$ cat src/rtl/counter_seq_pkg.sv
// Shared types for the counter sequencer: FSM state encoding and the
// result codes reported on status_o.
package counter_seq_pkg;

    typedef enum logic [1:0] {
        ST_IDLE = 2'd0,
        ST_LOAD = 2'd1,
        ST_RUN  = 2'd2,
        ST_DONE = 2'd3
    } seq_state_e;

    localparam logic [1:0] STATUS_OK      = 2'b00;
    localparam logic [1:0] STATUS_TIMEOUT = 2'b01;
    localparam logic [1:0] STATUS_JUMP    = 2'b10;

endpackage

$ cat src/rtl/count_step_detector.sv
// Watches a counter output against a registered previous value.
// Ports: clock_i/reset_i (async high), sample_i (capture count_i),
//   advance_i (track count_i on a legal step), count_i (observed count),
//   step_o (count_i == prev+1, wrapping), jump_o (any other change).
module count_step_detector
    import counter_seq_pkg::*;
#(
    parameter int WIDTH = 8
) (
    input  logic             clock_i,
    input  logic             reset_i,
    input  logic             sample_i,
    input  logic             advance_i,
    input  logic [WIDTH-1:0] count_i,
    output logic             step_o,
    output logic             jump_o
);

    logic [WIDTH-1:0] prev_q;

    always_ff @(posedge clock_i or posedge reset_i) begin
        if (reset_i) begin
            prev_q <= '0;
        end else if (sample_i || (advance_i && step_o)) begin
            prev_q <= count_i;
        end
    end

    // Wrap from all-ones to zero is a legal single step.
    assign step_o = (count_i == prev_q + WIDTH'(1));
    assign jump_o = !step_o && (count_i != prev_q);

endmodule

$ cat src/rtl/counter_sequencer.sv
// Command-driven initiator for a prescaled counter: preloads the
// prescaler phase, runs until N increments are seen, reports result.
// Ports: clock_i/reset_i (async high); cmd_valid_i/cmd_ready_o with
//   cmd_load_i, cmd_steps_i; counter drives enable_o, write_o, c_val_o;
//   count_i from the counter; busy_o, done_o, status_o, steps_seen_o.
module counter_sequencer
    import counter_seq_pkg::*;
#(
    parameter int WIDTH          = 8,
    parameter int TIMEOUT_CYCLES = 1024
) (
    input  logic             clock_i,
    input  logic             reset_i,
    input  logic             cmd_valid_i,
    output logic             cmd_ready_o,
    input  logic [WIDTH-1:0] cmd_load_i,
    input  logic [WIDTH-1:0] cmd_steps_i,
    output logic             enable_o,
    output logic             write_o,
    output logic [WIDTH-1:0] c_val_o,
    input  logic [WIDTH-1:0] count_i,
    output logic             busy_o,
    output logic             done_o,
    output logic [1:0]       status_o,
    output logic [WIDTH-1:0] steps_seen_o
);

    localparam int TW = (TIMEOUT_CYCLES > 2) ?
                        $clog2(TIMEOUT_CYCLES) : 1;
    localparam logic [TW-1:0] TMO_LAST = TW'(TIMEOUT_CYCLES - 1);

    seq_state_e       state_q, state_d;
    logic [WIDTH-1:0] load_q, load_d;
    logic [WIDTH-1:0] steps_q, steps_d;
    logic [WIDTH-1:0] seen_q, seen_d;
    logic [1:0]       status_q, status_d;
    logic [TW-1:0]    tmo_q, tmo_d;
    logic             sample;
    logic             advance;
    logic             step;
    logic             jump;

    count_step_detector #(
        .WIDTH (WIDTH)
    ) u_det (
        .clock_i   (clock_i),
        .reset_i   (reset_i),
        .sample_i  (sample),
        .advance_i (advance),
        .count_i   (count_i),
        .step_o    (step),
        .jump_o    (jump)
    );

    always_ff @(posedge clock_i or posedge reset_i) begin
        if (reset_i) begin
            state_q  <= ST_IDLE;
            load_q   <= '0;
            steps_q  <= '0;
            seen_q   <= '0;
            status_q <= STATUS_OK;
            tmo_q    <= '0;
        end else begin
            state_q  <= state_d;
            load_q   <= load_d;
            steps_q  <= steps_d;
            seen_q   <= seen_d;
            status_q <= status_d;
            tmo_q    <= tmo_d;
        end
    end

    always_comb begin
        state_d  = state_q;
        load_d   = load_q;
        steps_d  = steps_q;
        seen_d   = seen_q;
        status_d = status_q;
        tmo_d    = tmo_q;
        sample   = 1'b0;
        advance  = 1'b0;
        unique case (state_q)
            ST_IDLE: begin
                if (cmd_valid_i && cmd_ready_o) begin
                    load_d   = cmd_load_i;
                    steps_d  = cmd_steps_i;
                    sample   = 1'b1;
                    seen_d   = '0;
                    status_d = STATUS_OK;
                    tmo_d    = '0;
                    state_d  = ST_LOAD;
                end
            end
            ST_LOAD: begin
                state_d = (steps_q != '0) ? ST_RUN : ST_DONE;
            end
            ST_RUN: begin
                advance = 1'b1;
                if (jump) begin
                    status_d = STATUS_JUMP;
                    state_d  = ST_DONE;
                end else if (step) begin
                    // A step clears the idle count, so it beats a timeout.
                    seen_d = seen_q + WIDTH'(1);
                    tmo_d  = '0;
                    if (seen_d == steps_q) begin
                        state_d = ST_DONE;
                    end
                end else begin
                    if (tmo_q != TMO_LAST) begin
                        tmo_d = tmo_q + TW'(1);
                    end
                    if (tmo_d == TMO_LAST) begin
                        status_d = STATUS_TIMEOUT;
                        state_d  = ST_DONE;
                    end
                end
            end
            ST_DONE: begin
                state_d = ST_IDLE;
            end
            default: begin
                state_d = ST_IDLE;
            end
        endcase
    end

    assign cmd_ready_o  = (state_q == ST_IDLE) && !reset_i;
    assign enable_o     = (state_q == ST_LOAD) || (state_q == ST_RUN);
    assign write_o      = (state_q == ST_LOAD);
    assign c_val_o      = enable_o ? load_q : '0;
    assign busy_o       = (state_q != ST_IDLE);
    assign done_o       = (state_q == ST_DONE);
    assign status_o     = status_q;
    assign steps_seen_o = seen_q;

endmodule

$ cat config.mk
export PLATFORM = asap7
export DESIGN_NAME = counter_sequencer
export DESIGN_NICKNAME = d
export VERILOG_FILES = /design/src/rtl/counter_seq_pkg.sv /design/src/rtl/count_step_detector.sv /design/src/rtl/counter_sequencer.sv
export SDC_FILE = /design/constraint.sdc
export NUM_CORES = 1
export LEC_CHECK = 0
export ABC_CLOCK_PERIOD_IN_PS = 760
export BUFFER_PORTS_ARGS = -buffer_cell BUFx2_ASAP7_75t_R
export CAP_MARGIN = 20
export CORE_ASPECT_RATIO = 0.6
export CORE_MARGIN = 2
export CORE_UTILIZATION = 55
export CORNER = TC
export DETAILED_ROUTE_END_ITERATION = 10
export GPL_TIMING_DRIVEN = 0
export PLACE_DENSITY = 0.79
export RECOVER_POWER = 25
export SLEW_MARGIN = 20
export SYNTH_ARGS = -nofsm -noshare
export SYNTH_HDL_FRONTEND = slang
export SYNTH_SLANG_ARGS = --single-unit
export TNS_END_PERCENT = 50
$ cat constraint.sdc
# times in ps, capacitances in fF
create_clock -name clock_i -period 760 [get_ports clock_i]
set_input_delay 152 -clock clock_i [delete_from_list [all_inputs] [get_ports clock_i]]
set_output_delay 152 -clock clock_i [all_outputs]
set_load 1 [all_outputs]
==> impl_metrics.sql, run 1 <==
INSERT INTO impl_metrics (metric_group, metric, value, unit) VALUES
('logic_synthesis', 'synth_area', '44.0', 'sq um'),
('sta', 'layout_worst_path_cycle_share', '0.648', ''),
('sta', 'max-slew-margin-rel', '0.677', ''),
('sta', 'worst_slack', '268', 'ps'),
('placement', 'placedInstanceArea', '51.5', 'sq um'),
('cts', 'clk_root_buffer_cell', 'BUFx4_ASAP7_75t_R', ''),
('logic_synthesis', 'ys_seq_area_frac', '0.397', ''),
('hold_path', 'destination_of_the_worst_hold_path', 'status_o[0]', ''),
('critical_path', 'setup.worst_path.class', 'reg -> out', ''),
('cts', 'clock_sinks', '46', ''),
('global_route', 'via_count_of_the_first_global_routing_pass', '3005', ''),
('cts', 'post_cts_resized', '0', ''),
('detailed_routing', 'vias_per_cell', '6.95', ''),
('logic_synthesis', 'cell_taking_the_most_area_after_synthesis', 'DFFASRHQNx1_ASAP7_75t_R', ''),
('cts', 'cts_htree_levels', '2', ''),
('cells_and_area', 'fillerInstances', '436', ''),
('detailed_routing', 'drt_iter0_markers', '89', ''),
('critical_path', 'cp.required', '608', 'ps'),
('placement', 'number_of_buffer_cells_added_on_primary_ports', '49', ''),
('logic_synthesis', 'yosys.cell_types.count', '32', ''),
('cts', 'post-cts-setup-buffers', '0', ''),
('sta', 'timing.final.crit_period', '492', 'ps'),
('placement', 'place_worst_setup_slack', '301', 'ps'),
('cells_and_area', 'layout.cell_area.non_filler', '51.8', 'sq um'),
('flow_run', 'maxCapViolations', '0', ''),
('cells_and_area', 'final_common_cell', 'BUFx2_ASAP7_75t_R', ''),
('critical_path', 'reg2reg_to', 'u_det.prev_q[7]', ''),
('cells_and_area', 'finish.net_count', '452', ''),
('status', 'outcome', 'finished, final reports clean', ''),
('power_and_ir_drop', 'power_leakage', '37.4', 'nW'),
('detailed_routing', 'drt_pass_1_iters', '2', ''),
('floorplanning', 'die_y', '10.9', 'um'),
('power_and_ir_drop', 'max-vdd-ir-drop', '1.46', 'mV'),
('floorplanning', 'row_count', '25', ''),
('floorplanning', 'pin_count', '50', ''),
('sta', 'rsz0062_at_grt', 'false', ''),
('critical_path', 'end_kind', 'output port', ''),
('floorplanning', 'die-area', '170', 'sq um'),
('critical_path', 'timing.critical_path.slowest_cell_delay', '81', 'ps'),
('cts', 'worst_skew_pair.late_latency', '59', 'ps'),
('critical_path', 'r2r_start', 'u_det.prev_q[2]', ''),
('critical_path', 'startpoint_type', 'flip-flop', ''),
('detailed_routing', 'wire_length_on_m4', '111', 'um'),
('detailed_routing', 'wl_m2', '358', 'um'),
('logic_synthesis', 'yosysWarnings', '1', ''),
('sta', 'fmax', '2.03', 'GHz'),
('critical_path', 'worst_reg2reg_setup_slack', '351', 'ps'),
('logic_synthesis', 'synth_ff_type', 'DFFASRHQNx1_ASAP7_75t_R', ''),
('floorplanning', 'floorplan.initialDensity', '0.569', ''),
('critical_path', 'cpMaxStageDelayCell', 'DFFASRHQNx1_ASAP7_75t_R', ''),
('logic_synthesis', 'postSynth.asyncResetShare', '1.00', ''),
('placement', 'hpwlAfterDp', '718', 'um'),
('detailed_routing', 'drt.antenna.violating_nets', '0', ''),
('power_and_ir_drop', 'finalPower', '0.364', 'mW'),
('cts', 'cts_tree', 'done', ''),
('global_route', 'global_route.overflow_total', '0', ''),
('cells_and_area', 'commonest_non_fill_non_tap_cells_in_the_layout', '62 x BUFx2_ASAP7_75t_R, 46 x DFFASRHQNx1_ASAP7_75t_R, 46 x TIEHIx1_ASAP7_75t_R', ''),
('cts', 'cts.path.max_buffers', '2', ''),
('critical_path', 'worst_r2r_path_depth', '8', ''),
('logic_synthesis', 'avgSynthCellArea', '0.137', 'sq um'),
('detailed_routing', 'routedWlPerCell', '1.92', 'um'),
('detailed_routing', 'routed-wl-m3', '410', 'um'),
('global_route', 'maximum_number_of_pins_on_one_net_before_global_route_repair', '22', ''),
('sta', 'drv_slew', '0', ''),
('sta', 'worst_tran_pin_value', '103', 'ps'),
('hold_path', 'worst_hold_startpoint', 'status_o[0]', ''),
('sta', 'setup_viol_count_final', '0', ''),
('power_and_ir_drop', 'power_density_relative_to_cell_area', '7020', 'nW/um^2'),
('sta', 'finalSetupTns', '0', 'ps'),
('detailed_routing', 'drc', '0', ''),
('floorplanning', 'floorplan.core_area', '77.3', 'sq um');
-- per-layer routing --
metal | GRT usage | share of wire
M7 | 0 | 0
M6 | 0 | 0
M5 | 0.0187 | 0.036
M4 | 0.0284 | 0.12
M3 | 0.116 | 0.45
M2 | 0.155 | 0.39
-- registers in the layout (all words and copies together), names as in the netlist --
signal / flops
tmo_q: 10
load_q: 8
steps_q: 8
steps_seen_o: 8
u_det.prev_q: 8
state_q: 2
status_o: 2
-- critical path: cells and delay by family (launching register included) --
kind / cells / cell delay (ps)
buffers and inverters: 3 / 87
flip-flops: 1 / 81
AND/OR/NAND/NOR: 3 / 111
-- kinds of logic after synthesis --
family                    Yosys count  synth area share
buffers and inverters              43            0.0584
xor gates and xnor gates           18            0.0657
other                               1          0.000995
and+or+nand+nor                   128             0.267
DFF                                46             0.397
AOI/OAI and AO/OA                  86             0.211
-- synth_stat cells (all sizes together) (2+ instances only) --
master	number
XOR2	9
OR4	4
OA31	2
AND2	13
INV	29
NOR2	23
DFFASRHQN	46
OAI21	9
OR2	10
AND3	11
OA21	39
XNOR2	9
AOI211	2
BUF	14
OR5	6
NAND3	2
NAND2	34
OA211	2
OR3	16
AND4	6
AO22	2
AND5	3
AO21	26
-- layout make-up --
type	count	area, sq um	share of cell area
multi-input combinational	232	23.9	0.461
clock inverter	1	0.0729	0.00141
tap	50	1.46	0.0281
inverter	29	1.27	0.0245
timing repair buffer	51	3.72	0.0717
sequential	46	17.4	0.336
tie	46	2.01	0.0388
buffer	14	1.30	0.0250
clock buffer	7	0.656	0.0127
-- how the worst max path moves through the flow --
stage	startpoint	end
6_report	state_q[1]	c_val_o[1]
5_1_grt	state_q[1]	c_val_o[1]
4_1_cts	state_q[1]	c_val_o[6]
3_5_place_dp	count_i[7]	u_det.prev_q[7]
3_3_place_gp	count_i[7]	tmo_q[7]
2_1_floorplan	count_i[7]	u_det.prev_q[7]
-- power breakdown --
group          leakage (nW)  total (mW)  switching [mW]  internal, mW
Combinational          28.8       0.208          0.0996         0.108
Sequential             7.80       0.117          0.0238        0.0936
Clock                 0.810      0.0389          0.0238        0.0151
Total                  37.4       0.364           0.147         0.217
-- stage by stage --
step / cells / hold WS [ps]
3_5_place_dp: 468 / 62.5
6_report: 476 / 61.6
4_1_cts: 476 / 61.5
5_1_grt: 476 / 63.3
2_1_floorplan: 367 / 58.0
3_3_place_gp: 466 / 60.8
(Power assumes the default switching activity.)
==> inputs of run 2 (changes only) <==
Settings changed: ABC_AREA set to 1, ABC_CLOCK_PERIOD_IN_PS 760 to 510, PLACE_DENSITY 0.79 to 0.78.
Clock period 760 ps to 510 ps, I/O delays scaled along.
==> impl_metrics.sql, run 2 <==
INSERT INTO impl_metrics (metric_group, metric, value, unit) VALUES
('status', 'outcome', 'finished, final reports clean', ''),
('critical_path', 'worst_reg2reg_setup_slack', '139', 'ps'),
('sta', 'timing.final.crit_period', '481', 'ps'),
('critical_path', 'cpMaxStageDelayCell', 'DFFASRHQNx1_ASAP7_75t_R', ''),
('logic_synthesis', 'synthMostInstantiatedCell', 'NOR2x1_ASAP7_75t_R', ''),
('critical_path', 'worst_r2r_path_depth', '8', ''),
('sta', 'finalSetupTns', '0', 'ps'),
('logic_synthesis', 'synthXorXnorAreaFrac', '0.0558', ''),
('placement', 'finalWeightedCongestion', '0.555', ''),
('placement', 'place_inst', '523', ''),
('logic_synthesis', 'synth_area', '48.8', 'sq um'),
('critical_path', 'timing.critical_path.buf_inv', '3', ''),
('logic_synthesis', 'synth_ff_type', 'DFFASRHQNx1_ASAP7_75t_R', ''),
('floorplanning', 'pin_count', '50', ''),
('sta', 'drv_slew', '0', ''),
('cts', 'cts_tree', 'done', ''),
('detailed_routing', 'drc', '0', ''),
('logic_synthesis', 'synth_top_area_frac', '0.357', ''),
('flow_run', 'maxCapViolations', '0', ''),
('global_route', 'maximum_number_of_pins_on_one_net_before_global_route_repair', '21', ''),
('critical_path', 'timing.critical_path.slowest_cell_delay', '81', 'ps'),
('power_and_ir_drop', 'max-vdd-ir-drop', '2.70', 'mV'),
('floorplanning', 'floorplan.initialDensity', '0.575', ''),
('floorplanning', 'die_w', '16.2', 'um'),
('sta', 'layout_worst_path_cycle_share', '0.944', ''),
('sta', 'worst_slack', '28.8', 'ps'),
('placement', 'hpwlAfterDp', '766', 'um'),
('floorplanning', 'row_count', '26', ''),
('cts', 'holdBufCountCts', '0', ''),
('detailed_routing', 'drt.antenna.violating_nets', '0', ''),
('critical_path', 'reg2reg_to', 'steps_seen_o[0]', ''),
('cts', 'clk_root_buffer_cell', 'BUFx4_ASAP7_75t_R', ''),
('logic_synthesis', 'ranking_of_synthesized_cells_by_instance_count', '54 x NOR2x1_ASAP7_75t_R, 51 x INVx1_ASAP7_75t_R, 46 x DFFASRHQNx1_ASAP7_75t_R', ''),
('cells_and_area', 'layout.cell_area.non_filler', '56.9', 'sq um'),
('critical_path', 'r2r_start', 'state_q[0]', ''),
('logic_synthesis', 'synth_compound_area_frac', '0.184', ''),
('cells_and_area', 'layout_cell_share_with_drive_strength_beyond_1', '0.278', ''),
('logic_synthesis', 'synth.area.top_cells', 'DFFASRHQNx1_ASAP7_75t_R 36%, NOR2x1_ASAP7_75t_R 9.7%, OAI21x1_ASAP7_75t_R 7.9%', ''),
('cts', 'worst_skew_pair.late_latency', '60', 'ps'),
('power_and_ir_drop', 'finalPower', '0.592', 'mW'),
('detailed_routing', 'drt-total-wl', '931', 'um'),
('global_route', 'grt.m4_usage', '0.0225', ''),
('cells_and_area', 'commonest_non_fill_non_tap_cells_in_the_layout', '59 x BUFx2_ASAP7_75t_R, 54 x NOR2x1_ASAP7_75t_R, 51 x INVx1_ASAP7_75t_R', ''),
('detailed_routing', 'route.vias.total', '3430', ''),
('critical_path', 'end_kind', 'output port', ''),
('floorplanning', 'die-area', '183', 'sq um'),
('sta', 'worst_tran_pin_value', '94.1', 'ps'),
('critical_path', 'setup.worst_path.class', 'reg -> out', ''),
('detailed_routing', 'vias_per_cell', '6.46', ''),
('placement', 'placedInstanceArea', '56.4', 'sq um'),
('placement', 'place_worst_setup_slack', '99.6', 'ps'),
('power_and_ir_drop', 'power_leakage', '40.5', 'nW'),
('cells_and_area', 'antenna-diode-count', '0', ''),
('sta', 'max-slew-margin-rel', '0.706', ''),
('logic_synthesis', 'postSynth.asyncResetShare', '1.00', ''),
('critical_path', 'critical_path.endpoint', 'c_val_o[7]', ''),
('global_route', 'globalRouteTotalUtil', '0.0647', ''),
('detailed_routing', 'drt_iter0_markers', '95', ''),
('logic_synthesis', 'syn-instance-count', '376', ''),
('cts', 'cts_htree_levels', '2', ''),
('hold_path', 'holdCritPathClass', 'in -> async', ''),
('cts', 'cts.clk_slew.worst_paths', '28', 'ps'),
('critical_path', 'critPathMostFrequentCell', 'INVx1_ASAP7_75t_R', ''),
('cells_and_area', 'synthToLayoutAreaGrowth', '16.6', '%'),
('logic_synthesis', 'synth_comb_area_leader', 'simple AND/OR/NAND/NOR gates', ''),
('logic_synthesis', 'avgSynthCellArea', '0.130', 'sq um'),
('sta', 'finalHoldViolCount', '0', ''),
('global_route', 'global_route.peak_usage_layer', 'M2', ''),
('critical_path', 'crit_fanout', '9', ''),
('critical_path', 'startpoint_type', 'flip-flop', ''),
('global_route', 'wire_length_of_the_first_global_routing_pass', '1530', 'um'),
('sta', 'final_hold_slack', '56.6', 'ps'),
('detailed_routing', 'wl_m2', '401', 'um'),
('critical_path', 'crit_cells', '6', ''),
('cts', 'cts_buffers', '5', ''),
('logic_synthesis', 'synth_fa_ha_area_frac', '0', ''),
('sta', 'clock_skew', '4.09', 'ps'),
('cts', 'cts.path.max_buffers', '2', ''),
('sta', 'setup_viol_count_final', '0', ''),
('detailed_routing', 'routed-wl-m3', '413', 'um'),
('cts', 'post_cts_resized', '0', ''),
('critical_path', 'data_arrival_time_at_the_worst_slack_endpoint', '379', 'ps'),
('cts', 'post-cts-setup-buffers', '0', ''),
('global_route', 'via_count_of_the_first_global_routing_pass', '3105', ''),
('cells_and_area', 'largest_register_ffs', '10', ''),
('logic_synthesis', 'yosys.cell_types.count', '30', ''),
('cells_and_area', 'layoutNonFillerInstCount', '531', ''),
('power_and_ir_drop', 'power_density_relative_to_cell_area', '10400', 'nW/um^2'),
('floorplanning', 'floorplan.core_area', '84.9', 'sq um'),
('logic_synthesis', 'yosysWarnings', '1', ''),
('logic_synthesis', 'synth_simple_gate_area_frac', '0.325', ''),
('cells_and_area', 'finish.net_count', '505', ''),
('detailed_routing', 'routedWlPerCell', '1.75', 'um'),
('logic_synthesis', 'cell_taking_the_most_area_after_synthesis', 'DFFASRHQNx1_ASAP7_75t_R', ''),
('critical_path', 'critical-path-top-delay-family', 'simple AND/OR/NAND/NOR gates', ''),
('sta', 'fmax', '2.08', 'GHz'),
('global_route', 'm3_usage', '0.116', ''),
('logic_synthesis', 'ys_ff_latch', '46', ''),
('global_route', 'global_route.overflow_total', '0', ''),
('floorplanning', 'die_y', '11.3', 'um'),
('critical_path', 'critPathLaunch', 'state_q[0]', ''),
('detailed_routing', 'wire_length_on_m4', '94', 'um'),
('cells_and_area', 'top_register', 'tmo_q', ''),
('cells_and_area', 'fin_util', '0.671', ''),
('critical_path', 'cp.required', '408', 'ps'),
('logic_synthesis', 'ys_seq_area_frac', '0.357', ''),
('placement', 'number_of_buffer_cells_added_on_primary_ports', '48', ''),
('global_route', 'grt.m2_usage', '0.164', ''),
('critical_path', 'cp_cell_sequence', 'INVx1 > NOR2x1 > INVx1 > NAND2x1 > AND2x2 > BUFx2', ''),
('sta', 'rsz0062_at_grt', 'false', ''),
('detailed_routing', 'drt_pass_1_iters', '2', ''),
('cells_and_area', 'final_common_cell', 'BUFx2_ASAP7_75t_R', ''),
('cts', 'clock_sinks', '46', '');
-- run 2: changes by cell type in the layout (fill, tap and decap cells not counted), moves of 5 or more --
cell and change:
OR5x1_ASAP7_75t_R -5, NOR3x1_ASAP7_75t_R +6, AND3x1_ASAP7_75t_R +7, OR3x1_ASAP7_75t_R -11
OR2x2_ASAP7_75t_R -9, NOR2x1_ASAP7_75t_R +31, AOI21x1_ASAP7_75t_R +14, INVx1_ASAP7_75t_R +22
OAI21x1_ASAP7_75t_R +24, OA21x2_ASAP7_75t_R -33, AND2x2_ASAP7_75t_R +6, AO21x2_ASAP7_75t_R +5
NAND3x1_ASAP7_75t_R +5
-- run 2: worst min path at each step --
stage / from / to / slack (ps)
global placement: status_o[1] / status_o[1] / 57
floorplan: status_o[1] / status_o[1] / 55
finish: reset_i / status_o[0] / 57
global route: reset_i / tmo_q[1] / 57
detailed placement: status_o[0] / status_o[0] / 59
CTS: reset_i / status_o[1] / 48
-- run 2: layout make-up --
type | instances | area [sq um]
multi-input combinational | 262 | 27.6
sequential | 46 | 17.4
tap | 52 | 1.52
inverter | 53 | 2.35
timing repair buffer | 50 | 3.65
tie | 46 | 2.01
fill | 489 | 28.0
buffer | 14 | 1.40
clock buffer | 8 | 0.962
-- run 2: routing by layer --
metal	part of all wire	up-vias
M1	-	1352
M2	0.43	1843
M3	0.44	196
M4	0.10	39
M5	0.025	0
M6	0	0
M7	0	-
-- run 2: cells by family (layout without fill, tap and decap cells) --
family	Yosys count	in the layout
AO/OA/AOI/OAI	85	85
other	1	46
buffers and inverters	67	125
AND/OR/NAND/NOR	160	160
flip-flops	46	46
XOR/XNOR	17	17
-- run 2: worst register-to-register path, delay by kind of cell, from the launching register on --
family                 cells  stage delay [ps]
buffers and inverters      3              114
AO/OA/AOI/OAI              3               94
flip-flops                 1               81
AND/OR/NAND/NOR            2               65
-- run 2: report_power, final --
group / total, mW / switching [mW] / leakage, nW / internal (mW)
sequential: 0.167 / 0.0279 / 7.32 / 0.139
combinational: 0.356 / 0.203 / 31.9 / 0.153
clock: 0.0688 / 0.0344 / 1.21 / 0.0344
total: 0.592 / 0.265 / 40.5 / 0.327
